## config.mk

```make
export PLATFORM = ihp-sg13g2
export DESIGN_NAME = hazard_stall_unit
export DESIGN_NICKNAME = d
export VERILOG_FILES = /design/src/rtl/hazard_stall_unit_pkg.sv /design/src/rtl/hazard_stall_unit_sb_match.sv /design/src/rtl/hazard_stall_unit.sv
export SDC_FILE = /design/constraint.sdc
export NUM_CORES = 1
export LEC_CHECK = 0
export BUFFER_PORTS_ARGS = -buffer_cell sg13g2_buf_2
export CAP_MARGIN = 30
export CORE_MARGIN = 22
export CORE_UTILIZATION = 59
export CTS_CLUSTER_DIAMETER = 100
export CTS_CLUSTER_SIZE = 5
export DETAILED_ROUTE_END_ITERATION = 12
export GPL_ROUTABILITY_DRIVEN = 0
export PLACE_DENSITY = 0.89
export SYNTH_ARGS = -nofsm -noshare
export SYNTH_HDL_FRONTEND = slang
export SYNTH_HIERARCHICAL = 1
export SYNTH_SLANG_ARGS = --single-unit
export TNS_END_PERCENT = 1
```

## constraint.sdc

```tcl
create_clock -name clk -period 3 [get_ports clk]
set_input_delay 0.75 -clock clk [delete_from_list [all_inputs] [get_ports clk]]
set_output_delay 0.75 -clock clk [all_outputs]
set_load 0.005 [all_outputs]
```

## src/rtl/hazard_stall_unit_pkg.sv

```systemverilog
// Shared CPU package: register constants and the in-flight writer scoreboard entry.
package hazard_stall_unit_pkg;

  localparam logic [4:0] REG_X0 = 5'd0;

  typedef struct packed {
    logic       v;
    logic [4:0] rd;
  } sb_entry_t;

  localparam sb_entry_t SB_EMPTY = '{v: 1'b0, rd: REG_X0};

  // A valid entry targeting x0 never produces a value anyone can wait on.
  function automatic logic sb_is_writer(input logic v, input logic [4:0] rd);
    return v & (rd != REG_X0);
  endfunction

endpackage

```

## src/rtl/hazard_stall_unit_sb_match.sv

```systemverilog
// Compares one ID source register against one scoreboard entry.
module sb_match
  import hazard_stall_unit_pkg::*;
(
  input  logic [4:0] rs_i,
  input  logic       used_i,
  input  logic       ent_v_i,
  input  logic [4:0] ent_rd_i,
  output logic       hit_o
);

  assign hit_o = used_i & (rs_i != REG_X0) & sb_is_writer(ent_v_i, ent_rd_i)
               & (rs_i == ent_rd_i);

endmodule

```

## src/rtl/hazard_stall_unit.sv

```systemverilog
// RAW interlock for the stall-only five-stage pipeline: tracks EX/MEM writers,
// drives hold/flush/bubble controls and counts interlock stall cycles.
module hazard_stall_unit
  import hazard_stall_unit_pkg::*;
#(
  parameter int CNT_W = 16
) (
  input  logic             clk,
  input  logic             rst_n,
  input  logic             id_valid,
  input  logic [4:0]       id_rs1,
  input  logic [4:0]       id_rs2,
  input  logic [4:0]       id_rd,
  input  logic             Rs1_used,
  input  logic             Rs2_used,
  input  logic             RegWrite,
  input  logic             ex_redirect,
  input  logic             MIO_ready,
  output logic             stall_pc,
  output logic             stall_ifid,
  output logic             flush_ifid,
  output logic             bubble_idex,
  output logic [CNT_W-1:0] stall_cnt
);

  localparam logic [CNT_W-1:0] CNT_ONE = {{(CNT_W-1){1'b0}}, 1'b1};

  sb_entry_t        ex_q, ex_d, mem_q, mem_d;
  logic [CNT_W-1:0] cnt_q, cnt_d;
  logic             hit1_ex, hit1_mem, hit2_ex, hit2_mem;
  logic             haz;

  sb_match u_rs1_ex  (.rs_i(id_rs1), .used_i(Rs1_used), .ent_v_i(ex_q.v),
                      .ent_rd_i(ex_q.rd),  .hit_o(hit1_ex));
  sb_match u_rs1_mem (.rs_i(id_rs1), .used_i(Rs1_used), .ent_v_i(mem_q.v),
                      .ent_rd_i(mem_q.rd), .hit_o(hit1_mem));
  sb_match u_rs2_ex  (.rs_i(id_rs2), .used_i(Rs2_used), .ent_v_i(ex_q.v),
                      .ent_rd_i(ex_q.rd),  .hit_o(hit2_ex));
  sb_match u_rs2_mem (.rs_i(id_rs2), .used_i(Rs2_used), .ent_v_i(mem_q.v),
                      .ent_rd_i(mem_q.rd), .hit_o(hit2_mem));

  assign haz = id_valid & (hit1_ex | hit1_mem | hit2_ex | hit2_mem);

  // Control priority: memory freeze, then redirect, then interlock, then issue.
  always_comb begin
    stall_pc    = 1'b0;
    stall_ifid  = 1'b0;
    flush_ifid  = 1'b0;
    bubble_idex = 1'b0;
    ex_d        = ex_q;
    mem_d       = mem_q;
    cnt_d       = cnt_q;
    if (!MIO_ready) begin
      stall_pc   = 1'b1;
      stall_ifid = 1'b1;
    end else if (ex_redirect) begin
      flush_ifid  = 1'b1;
      bubble_idex = 1'b1;
      mem_d       = ex_q;
      ex_d        = SB_EMPTY;
    end else if (haz) begin
      stall_pc    = 1'b1;
      stall_ifid  = 1'b1;
      bubble_idex = 1'b1;
      mem_d       = ex_q;
      ex_d        = SB_EMPTY;
      if (cnt_q != '1) begin
        cnt_d = cnt_q + CNT_ONE;
      end else begin
        cnt_d = cnt_q;
      end
    end else begin
      mem_d = ex_q;
      ex_d  = '{v: id_valid & RegWrite, rd: id_rd};
    end
  end

  // Scoreboard and stall counter registers.
  always_ff @(posedge clk) begin
    if (!rst_n) begin
      ex_q  <= SB_EMPTY;
      mem_q <= SB_EMPTY;
      cnt_q <= '0;
    end else begin
      ex_q  <= ex_d;
      mem_q <= mem_d;
      cnt_q <= cnt_d;
    end
  end

  assign stall_cnt = cnt_q;

endmodule
```

After elaboration in Yosys (flattened, before gate mapping)

Index checks and enable logic that the tools add are counted.

Mux-type cells: 9
Eq/ne operators: 5
Bitwise operators: 18
Reductions and logical operators: 5
Add/sub/neg operators: 1

Operator list:

| operator              | number |
|---|---|
| $eq 5x5->1            | 4 |
| $reduce_bool 5->1     | 4 |
| $add 16x1->16 const B | 1 |
| $ne 16x16->1 const B  | 1 |
| $and 1x1->1           | 14 |
| $mux 6                | 2 |
| $mux 1                | 7 |
| $reduce_and 4->1      | 1 |
| $or 1x1->1            | 3 |
| $not 1->1             | 1 |

Input port bits: 23
Word-level logic and storage cells: 43
Bits in registers: 28

Longest topological paths before layout

Gate-level depths: netlist (run 1).

Word-level depth: 11
Gate-level depth with buffers: 7
Depth with buffers taken out: 7

Modules after synthesis

Netlist (run 1), hierarchy kept.

Modules (own cells, without submodules):

| module            | area an instance (sq um) | cells each | times used |
|---|---|---|---|
| hazard_stall_unit | 2636.1                   | 164        | 1 |
| sb_match          | 125.2                    | 11         | 4 |

Worst setup path after synthesis (run 1)

Ideal clock, no wire load.

Path kind: input to output
Start: input port id_rs2[3]
End: output port stall_pc
Path buffers: 1
Arrival time: 1.548 ns
Stages on the path: 7
Setup slack: 0.702 ns
Cell sequence: or4_1 a21oi_1 nor3_1 or4_2 nand2_1 o21ai_1 buf_1

Elaborated cells on any way between the ends: 14
Classes of those cells: eq/ne (2); mux (3); bitwise (8); reduce/logical (1)

RTL lines:

| element                  | RTL line                         | text |
|---|---|---|
| start, declared          | hazard_stall_unit.sv:12          | `input logic [4:0] id_rs2,` |
| $reduce_bool 5->1        | hazard_stall_unit_sb_match.sv:12 | `assign hit_o = used_i & (rs_i != REG_X0) & sb_is_writer(ent_v_i, ent_rd_i)` |
| $and 1x1->1 (2 in a row) | hazard_stall_unit_sb_match.sv:12 |  |
| $and 1x1->1 *            | hazard_stall_unit_sb_match.sv:13 | `& (rs_i == ent_rd_i);` |
| via hit2_mem             | hazard_stall_unit.sv:30          | `logic hit1_ex, hit1_mem, hit2_ex, hit2_mem;` |
| $or 1x1->1 *             | hazard_stall_unit.sv:42          | `assign haz = id_valid & (hit1_ex \| hit1_mem \| hit2_ex \| hit2_mem);` |
| $and 1x1->1 *            | hazard_stall_unit.sv:42          |  |
| $mux 1 * (3 in a row)    | --                               |  |
| end, declared            | hazard_stall_unit.sv:19          | `output logic stall_pc,` |

Mark *: on every way through the listed nets, which the timed path passes. The rest lies on a longest branch.

Worst setup path after layout (run 1)

Start: input port id_rs2[3]
End: output port bubble_idex

Elaborated cells on any way between the ends: 14
Classes of those cells: eq/ne (2); mux (3); bitwise (8); reduce/logical (1)

RTL lines:

| element                  | RTL line                         | text |
|---|---|---|
| $reduce_bool 5->1        | hazard_stall_unit_sb_match.sv:12 |  |
| $and 1x1->1 (2 in a row) | hazard_stall_unit_sb_match.sv:12 |  |
| $and 1x1->1 *            | hazard_stall_unit_sb_match.sv:13 |  |
| via hit2_mem             | hazard_stall_unit.sv:30          |  |
| $or 1x1->1 *             | hazard_stall_unit.sv:42          |  |
| $and 1x1->1 *            | hazard_stall_unit.sv:42          |  |
| $mux 1 *                 | hazard_stall_unit.sv:61          | `end else if (haz) begin` |
| $mux 1 *                 | hazard_stall_unit.sv:56          | `end else if (ex_redirect) begin` |
| $mux 1 *                 | hazard_stall_unit.sv:53          | `if (!MIO_ready) begin` |
| end, declared            | hazard_stall_unit.sv:22          | `output logic bubble_idex,` |

Marks and branches as above.

==> results of run 1 <==
per-stage QoR:
step                      utilization, %  power, W  hold slack (ps)  cells  area (um2)
final                               72.3  0.000697              322    280        3760
after detailed placement            70.9  0.000565              307    275        3690
after floorplan                        -  0.000543              291    235        3330
after global routing                72.3  0.000716              339    280        3760
after global placement              70.9  0.000564              303    275        3690
after CTS                           72.3  0.000699              324    280        3760
synth_stat cells (7+ instances only):
cell type / n
inv_1: 14
nand3_1: 10
and2_1: 8
buf_1: 7
nor2_1: 13
a21oi_1: 24
nand4_1: 11
nand2_1: 21
dfrbpq_1: 28
nand2b_1: 7
nor3_1: 10
xnor2_1: 16
layer usage:
layer   GRT usage (%)  wire length, um  vias to the layer above
Metal1              -                -                      877
Metal2           17.4             3440                      751
Metal3           9.44             2670                       37
Metal4          0.487              263                        0
Metal5              0                0                        -
worst paths after layout:
| kind | start | endpoint | slack [ps] | depth (start not counted) |
|---|---|---|---|---|
| worst max-delay path | id_rs2[3] | bubble_idex | 470 | 9 |
| worst min-delay path | stall_cnt[10] | stall_cnt[10] | 320 | 2 |
| worst max register to register | ex_q[3] | stall_cnt[7] | 1290 | 7 |
| worst min register to register | stall_cnt[10] | stall_cnt[10] | 320 | 2 |
logic make-up (layout without fill, tap and decap cells):
group / Yosys count / in the layout / synth area share [%]
AND/OR/NAND/NOR: 99 / 99 / 30.3
AO/OA/AOI/OAI: 40 / 40 / 12.7
flip-flops: 28 / 28 / 43.7
buffers and inverters: 22 / 67 / 4.51
XOR/XNOR: 16 / 16 / 7.40
multiplexers: 2 / 2 / 1.16
other: 1 / 28 / 0.231
final cells by class:
| type | instances | area share [%] |
|---|---|---|
| inverter | 14 | 2.02 |
| timing repair buffer | 48 | 11.3 |
| sequential | 28 | 36.4 |
| tie | 28 | 5.40 |
| multi-input combinational | 157 | 42.9 |
| clock buffer | 5 | 1.93 |
critical path, stage by stage:
cell and delay (ps):
buf_2 80, or4_1 200, a21oi_1 80, nor3_1 70
or4_2 290, a21oi_1 100, nand2b_1 80, inv_1 30
buf_2 80
state kept, by name, indices dropped and copies added, names as in the netlist:
register and cells:
mem_q 6, ex_q 6, stall_cnt 16
power groups by stage:
stage	clock network (W)	logic, W	registers, W
6_report	0.000138	0.0000481	0.000511
5_1_grt	0.000152	0.0000534	0.000511
4_1_cts	0.000141	0.0000471	0.000511
3_5_place_dp	0	0.0000468	0.000518
3_3_place_gp	0	0.0000457	0.000518
2_1_floorplan	0	0.0000261	0.000517
==> out/metrics.csv, run 1 <==
metric,value,unit
post-DR vias/cell,5.95,
Via Count,1665,
DIE AREA,13700,um2
Chip Height,117,um
Leakage Power,103,nW
DR iter-0 viols,81,
power share of the sequential group,73.3,%
# Taps,0,
hold buffers post-CTS,0,
Hold Path Class,reg2reg,
Setup WS post-layout,470,ps
Clock Pin Slew Worst Setup and Hold Paths,50,ps
Max-cap violations,0,
Yosys reg bits,28,
I/O pins,43,
CTS max path bufs,2,
htree depth,2,
vias in the first global route,1656,
critical path peak fanout,4,
starting density of the core,60.3,%
PD cells,185,nW/um2
TNS Setup,0,ps
final setup fails,0,
ANT cells,0,
clock root cell,buf_4,
Setup WS pre-CTS,514,ps
highest-count cells in the layout ignoring fill and taps,"buf_2, dfrbpq_1, tiehi",
die width,117,um
CP startpoint kind,input port,
drt pass-1 iters,4,
CP Class,in2out,
largest net degree at the start of global routing,9,
nets,305,
Worst slew margin,86.3,%
TritonCTS Buffers,5,
minimum clock period,2530,ps
port buffer count,42,
sequential fraction of the synthesis area,43.7,%
Comb pwr share,6.9,%
Switch Pwr,0.000107,W
clk sinks,28,
fin. max-slew vios,0,
CTS tree,done,
Multi-input gate area,1620,um2
YS warnings,7,
CP required,2250,ps
share of the synthesized area in the top cell type,43.7,%
library cells used by synthesis,26,
crit path DAT,1780,ps
RSZ-0062 raised after global routing,no,
status,"complete, no violations",
worst vdd ir,3.86,mV
Setup Buffers After CTS,0,
cell taking the most area after synthesis,dfrbpq_1,
Clock Power Share,19.8,%
prevailing post-synth register cell,dfrbpq_1,
DPL Wire Length,5180,um
cell row count,19,
cts repair resizes,0,
ANT nets after route,0,
sw frac,15.3,%
drt wl/cell,22.8,um
Slew @ Worst Pin,342,ps
Syn Inst Count,208,
max-fanout violation count,0,
Synth area leaders,"dfrbpq_1, xnor2_1, a21oi_1, nand2_1, nand4_1",
drt total wl,6380,um
total global routing overflow,0,
fraction of layout cells with a size suffix above 1,18.2,%
"commonest non-fill, non-tap cell in the layout",buf_2,
clk_skew,5.32,ps
fmax,395,MHz
total core area,5210,um2
Netlist Area Pre-Place,3140,um2
"Area growth, synth to finish",20.0,%
syn avg cell area,15.1,um2
Reg area,1370,um2
clock latency on the worst-skew pair,190,ps
part of the cycle the worst path needs,84.3,%
Hold Fails Final Rpt,0,
initial antenna violation count,0,
Fill cells,267,
cell-internal power,0.000590,W
total global-route track usage,6.55,%
CP Capture Type,primary output,
drt drc,0,
first-pass GRT wire length,9990,um
(Power assumes the default switching activity.)
==> inputs of run 2 (changes only) <==
--- a/config.mk
+++ b/config.mk
@@ -8,12 +8,12 @@
 export BUFFER_PORTS_ARGS = -buffer_cell sg13g2_buf_2
 export CAP_MARGIN = 30
 export CORE_MARGIN = 22
-export CORE_UTILIZATION = 59
+export CORE_UTILIZATION = 50
 export CTS_CLUSTER_DIAMETER = 100
 export CTS_CLUSTER_SIZE = 5
 export DETAILED_ROUTE_END_ITERATION = 12
 export GPL_ROUTABILITY_DRIVEN = 0
-export PLACE_DENSITY = 0.89
+export PLACE_DENSITY = 0.8
 export SYNTH_ARGS = -nofsm -noshare
 export SYNTH_HDL_FRONTEND = slang
 export SYNTH_HIERARCHICAL = 1
==> constraint.sdc (replaced) <==
create_clock -name clk -period 2.3 [get_ports clk]
set_input_delay 0.575 -clock clk [delete_from_list [all_inputs] [get_ports clk]]
set_output_delay 0.575 -clock clk [all_outputs]
set_load 0.005 [all_outputs]
==> run 2 against run 1 <==
Cell count rose by 0.36%; sequential cell count did not move; setup slack got worse by 350 ps; via count fell by 1.6%; power rose by 30%; routed wire length fell by 1.7%; non-clock buffer count rose by 1; clock skew fell by 1.9 ps; critical path type unchanged; critical endpoint unchanged; largest power group unchanged.
==> out/metrics.csv, run 2 (synthesis gave the netlist of run 1 again) <==
metric,value,unit,change
status,"complete, no violations",,
fin. max-slew vios,0,,unchanged
CP Capture Type,primary output,,
R2R setup slack,700,ps,-590 ps
max-fanout violation count,0,,unchanged
CP startpoint kind,input port,,
CP startpoint,id_rs1[3],,
Post-Layout Cell Count,281,,+0.36%
die width,123,um,+5.4%
DR iter-0 viols,107,,+32%
Leakage Power,148,nW,+44%
cell row count,20,,+1
Switch Pwr,0.000137,W,+28%
max reg flops,16,,unchanged
total global-route track usage,5.93,%,-0.62 points
clock latency on the worst-skew pair,200,ps,about the same
PnR Total Power,0.000907,W,+30%
Clock Pin Slew Worst Setup and Hold Paths,50,ps,about the same
Setup Buffers After CTS,0,,unchanged
PD cells,240,nW/um2,+30%
drt total wl,6270,um,-1.7%
Cells after DPL,276,,+0.36%
Max-cap violations,0,,unchanged
largest net degree at the start of global routing,9,,unchanged
Critical R2R Launch,ex_q[3],,
fraction of layout cells with a size suffix above 1,18.1,%,-0.065 points
first-pass GRT wire length,10300,um,+3.0%
hold depth,2,,unchanged
Chip Height,123,um,+5.4%
htree depth,2,,unchanged
highest-count cells in the layout ignoring fill and taps,"buf_2, dfrbpq_1, tiehi",,
nets,306,,+0.33%
port buffer count,42,,unchanged
Worst slew margin,86.5,%,+0.13 points
part of the cycle the worst path needs,94.9,%,
crit path cell chain,buf_2 > or4_1 > a21oi_1 > nor3_1 > or4_2 > a21oi_1 > nand2b_1 > inv_1 > buf_2,,
Via Count,1638,,-1.6%
CP required,1730,ps,-520 ps
total core area,5950,um2,+14%
Worst path slowest cell,or4_2,,
final setup fails,0,,unchanged
DPL Wire Length,5040,um,-2.8%
"Area growth, synth to finish",20.2,%,
ANT nets after route,0,,unchanged
power share of the sequential group,73.6,%,+0.3 points
RR Endpoint,stall_cnt[11],,
critical path peak fanout,4,,unchanged
cell-internal power,0.000770,W,+30%
clk_skew,3.40,ps,-1.92 ps
# Taps,0,,unchanged
drt wl/cell,22.3,um,-2.1%
Hold Path Class,reg2reg,,
cts repair resizes,0,,unchanged
drt drc,0,,unchanged
hold buffers post-CTS,0,,unchanged
ANT cells,0,,unchanged
Slew @ Worst Pin,339,ps,-3.23 ps
"commonest non-fill, non-tap cell in the layout",buf_2,,
vias in the first global route,1699,,+2.6%
TritonCTS Buffers,5,,unchanged
RSZ-0062 raised after global routing,no,,
fmax,458,MHz,
total global routing overflow,0,,unchanged
TNS Setup,0,ps,unchanged
Hold Fails Final Rpt,0,,unchanged
"CP delay by family, top",simple AND/OR/NAND/NOR gates,,
CTS tree,done,,
Hold EP,stall_cnt[4],,
starting density of the core,52.7,%,-7.6 points
CP peak stage delay,290,ps,about the same
DIE AREA,15200,um2,+11%
Clock Power Share,19.6,%,-0.2 points
worst vdd ir,2.14,mV,-45%
hold wc startpoint,stall_cnt[4],,
drt pass-1 iters,4,,unchanged
Comb pwr share,6.8,%,about the same
post-DR vias/cell,5.83,,-2.0%
R2R cell count,7,,unchanged
clk sinks,28,,unchanged
clock root cell,buf_4,,
initial antenna violation count,0,,unchanged
CP Class,in2out,,
I/O pins,43,,unchanged
minimum clock period,2180,ps,
CTS max path bufs,2,,unchanged
crit path DAT,1610,ps,-170 ps
CP bufs+invs,3,,unchanged
sw frac,15.1,%,-0.22 points
run 2: changes by cell type in the layout (fill, tap and decap cells not counted), sizes merged:
cell and change:
buf +1
run 2: cell type report:
type                            instances  area (um2)
Clock buffer                            5        72.6
Multi-Input combinational cell        157        1620
Fill cell                             334        2180
Timing Repair Buffer                   49         432
Sequential cell                        28        1370
Tie cell                               28         203
Inverter                               14        76.2
run 2: how the worst max path moves through the flow:
stage,slack (ps),cells after the start,to
after detailed placement,130,9,bubble_idex
final,120,9,bubble_idex
after CTS,110,9,bubble_idex
after global placement,160,9,bubble_idex
after floorplan,350,7,stall_pc
after global routing,30,8,stall_pc
run 2: per-layer routing:
layer	part of all wire, %	vias up	wire [um]	GRT usage, %
Metal5	0	-	0	0
Metal2	52	712	3280	15.1
Metal3	45	42	2800	9.33
Metal4	3.0	0	189	0
Metal1	-	884	-	-
run 2: per-stage QoR:
step,worst slack (ps),hold slack [ps],utilization [%],instance area [um2]
after floorplan,352,291,-,3330
after global placement,164,303,62.2,3700
after detailed placement,127,311,62.2,3700
after CTS,110,325,63.4,3770
after global routing,30.6,342,63.4,3770
final,118,325,63.4,3770
run 2: worst min-delay path, delay by kind of cell, from the launching register on:
family             cells  cell delay [ps]
AOI/OAI and AO/OA      1               50
DFF                    1              210
and+or+nand+nor        1               30
run 2: power by group through the flow:
stage          clock network [W]  logic [W]  registers (W)
3_3_place_gp                   0  0.0000591       0.000676
2_1_floorplan                  0  0.0000341       0.000675
5_1_grt                 0.000203  0.0000700       0.000666
4_1_cts                 0.000186  0.0000609       0.000667
3_5_place_dp                   0  0.0000607       0.000676
6_report                0.000178  0.0000619       0.000667
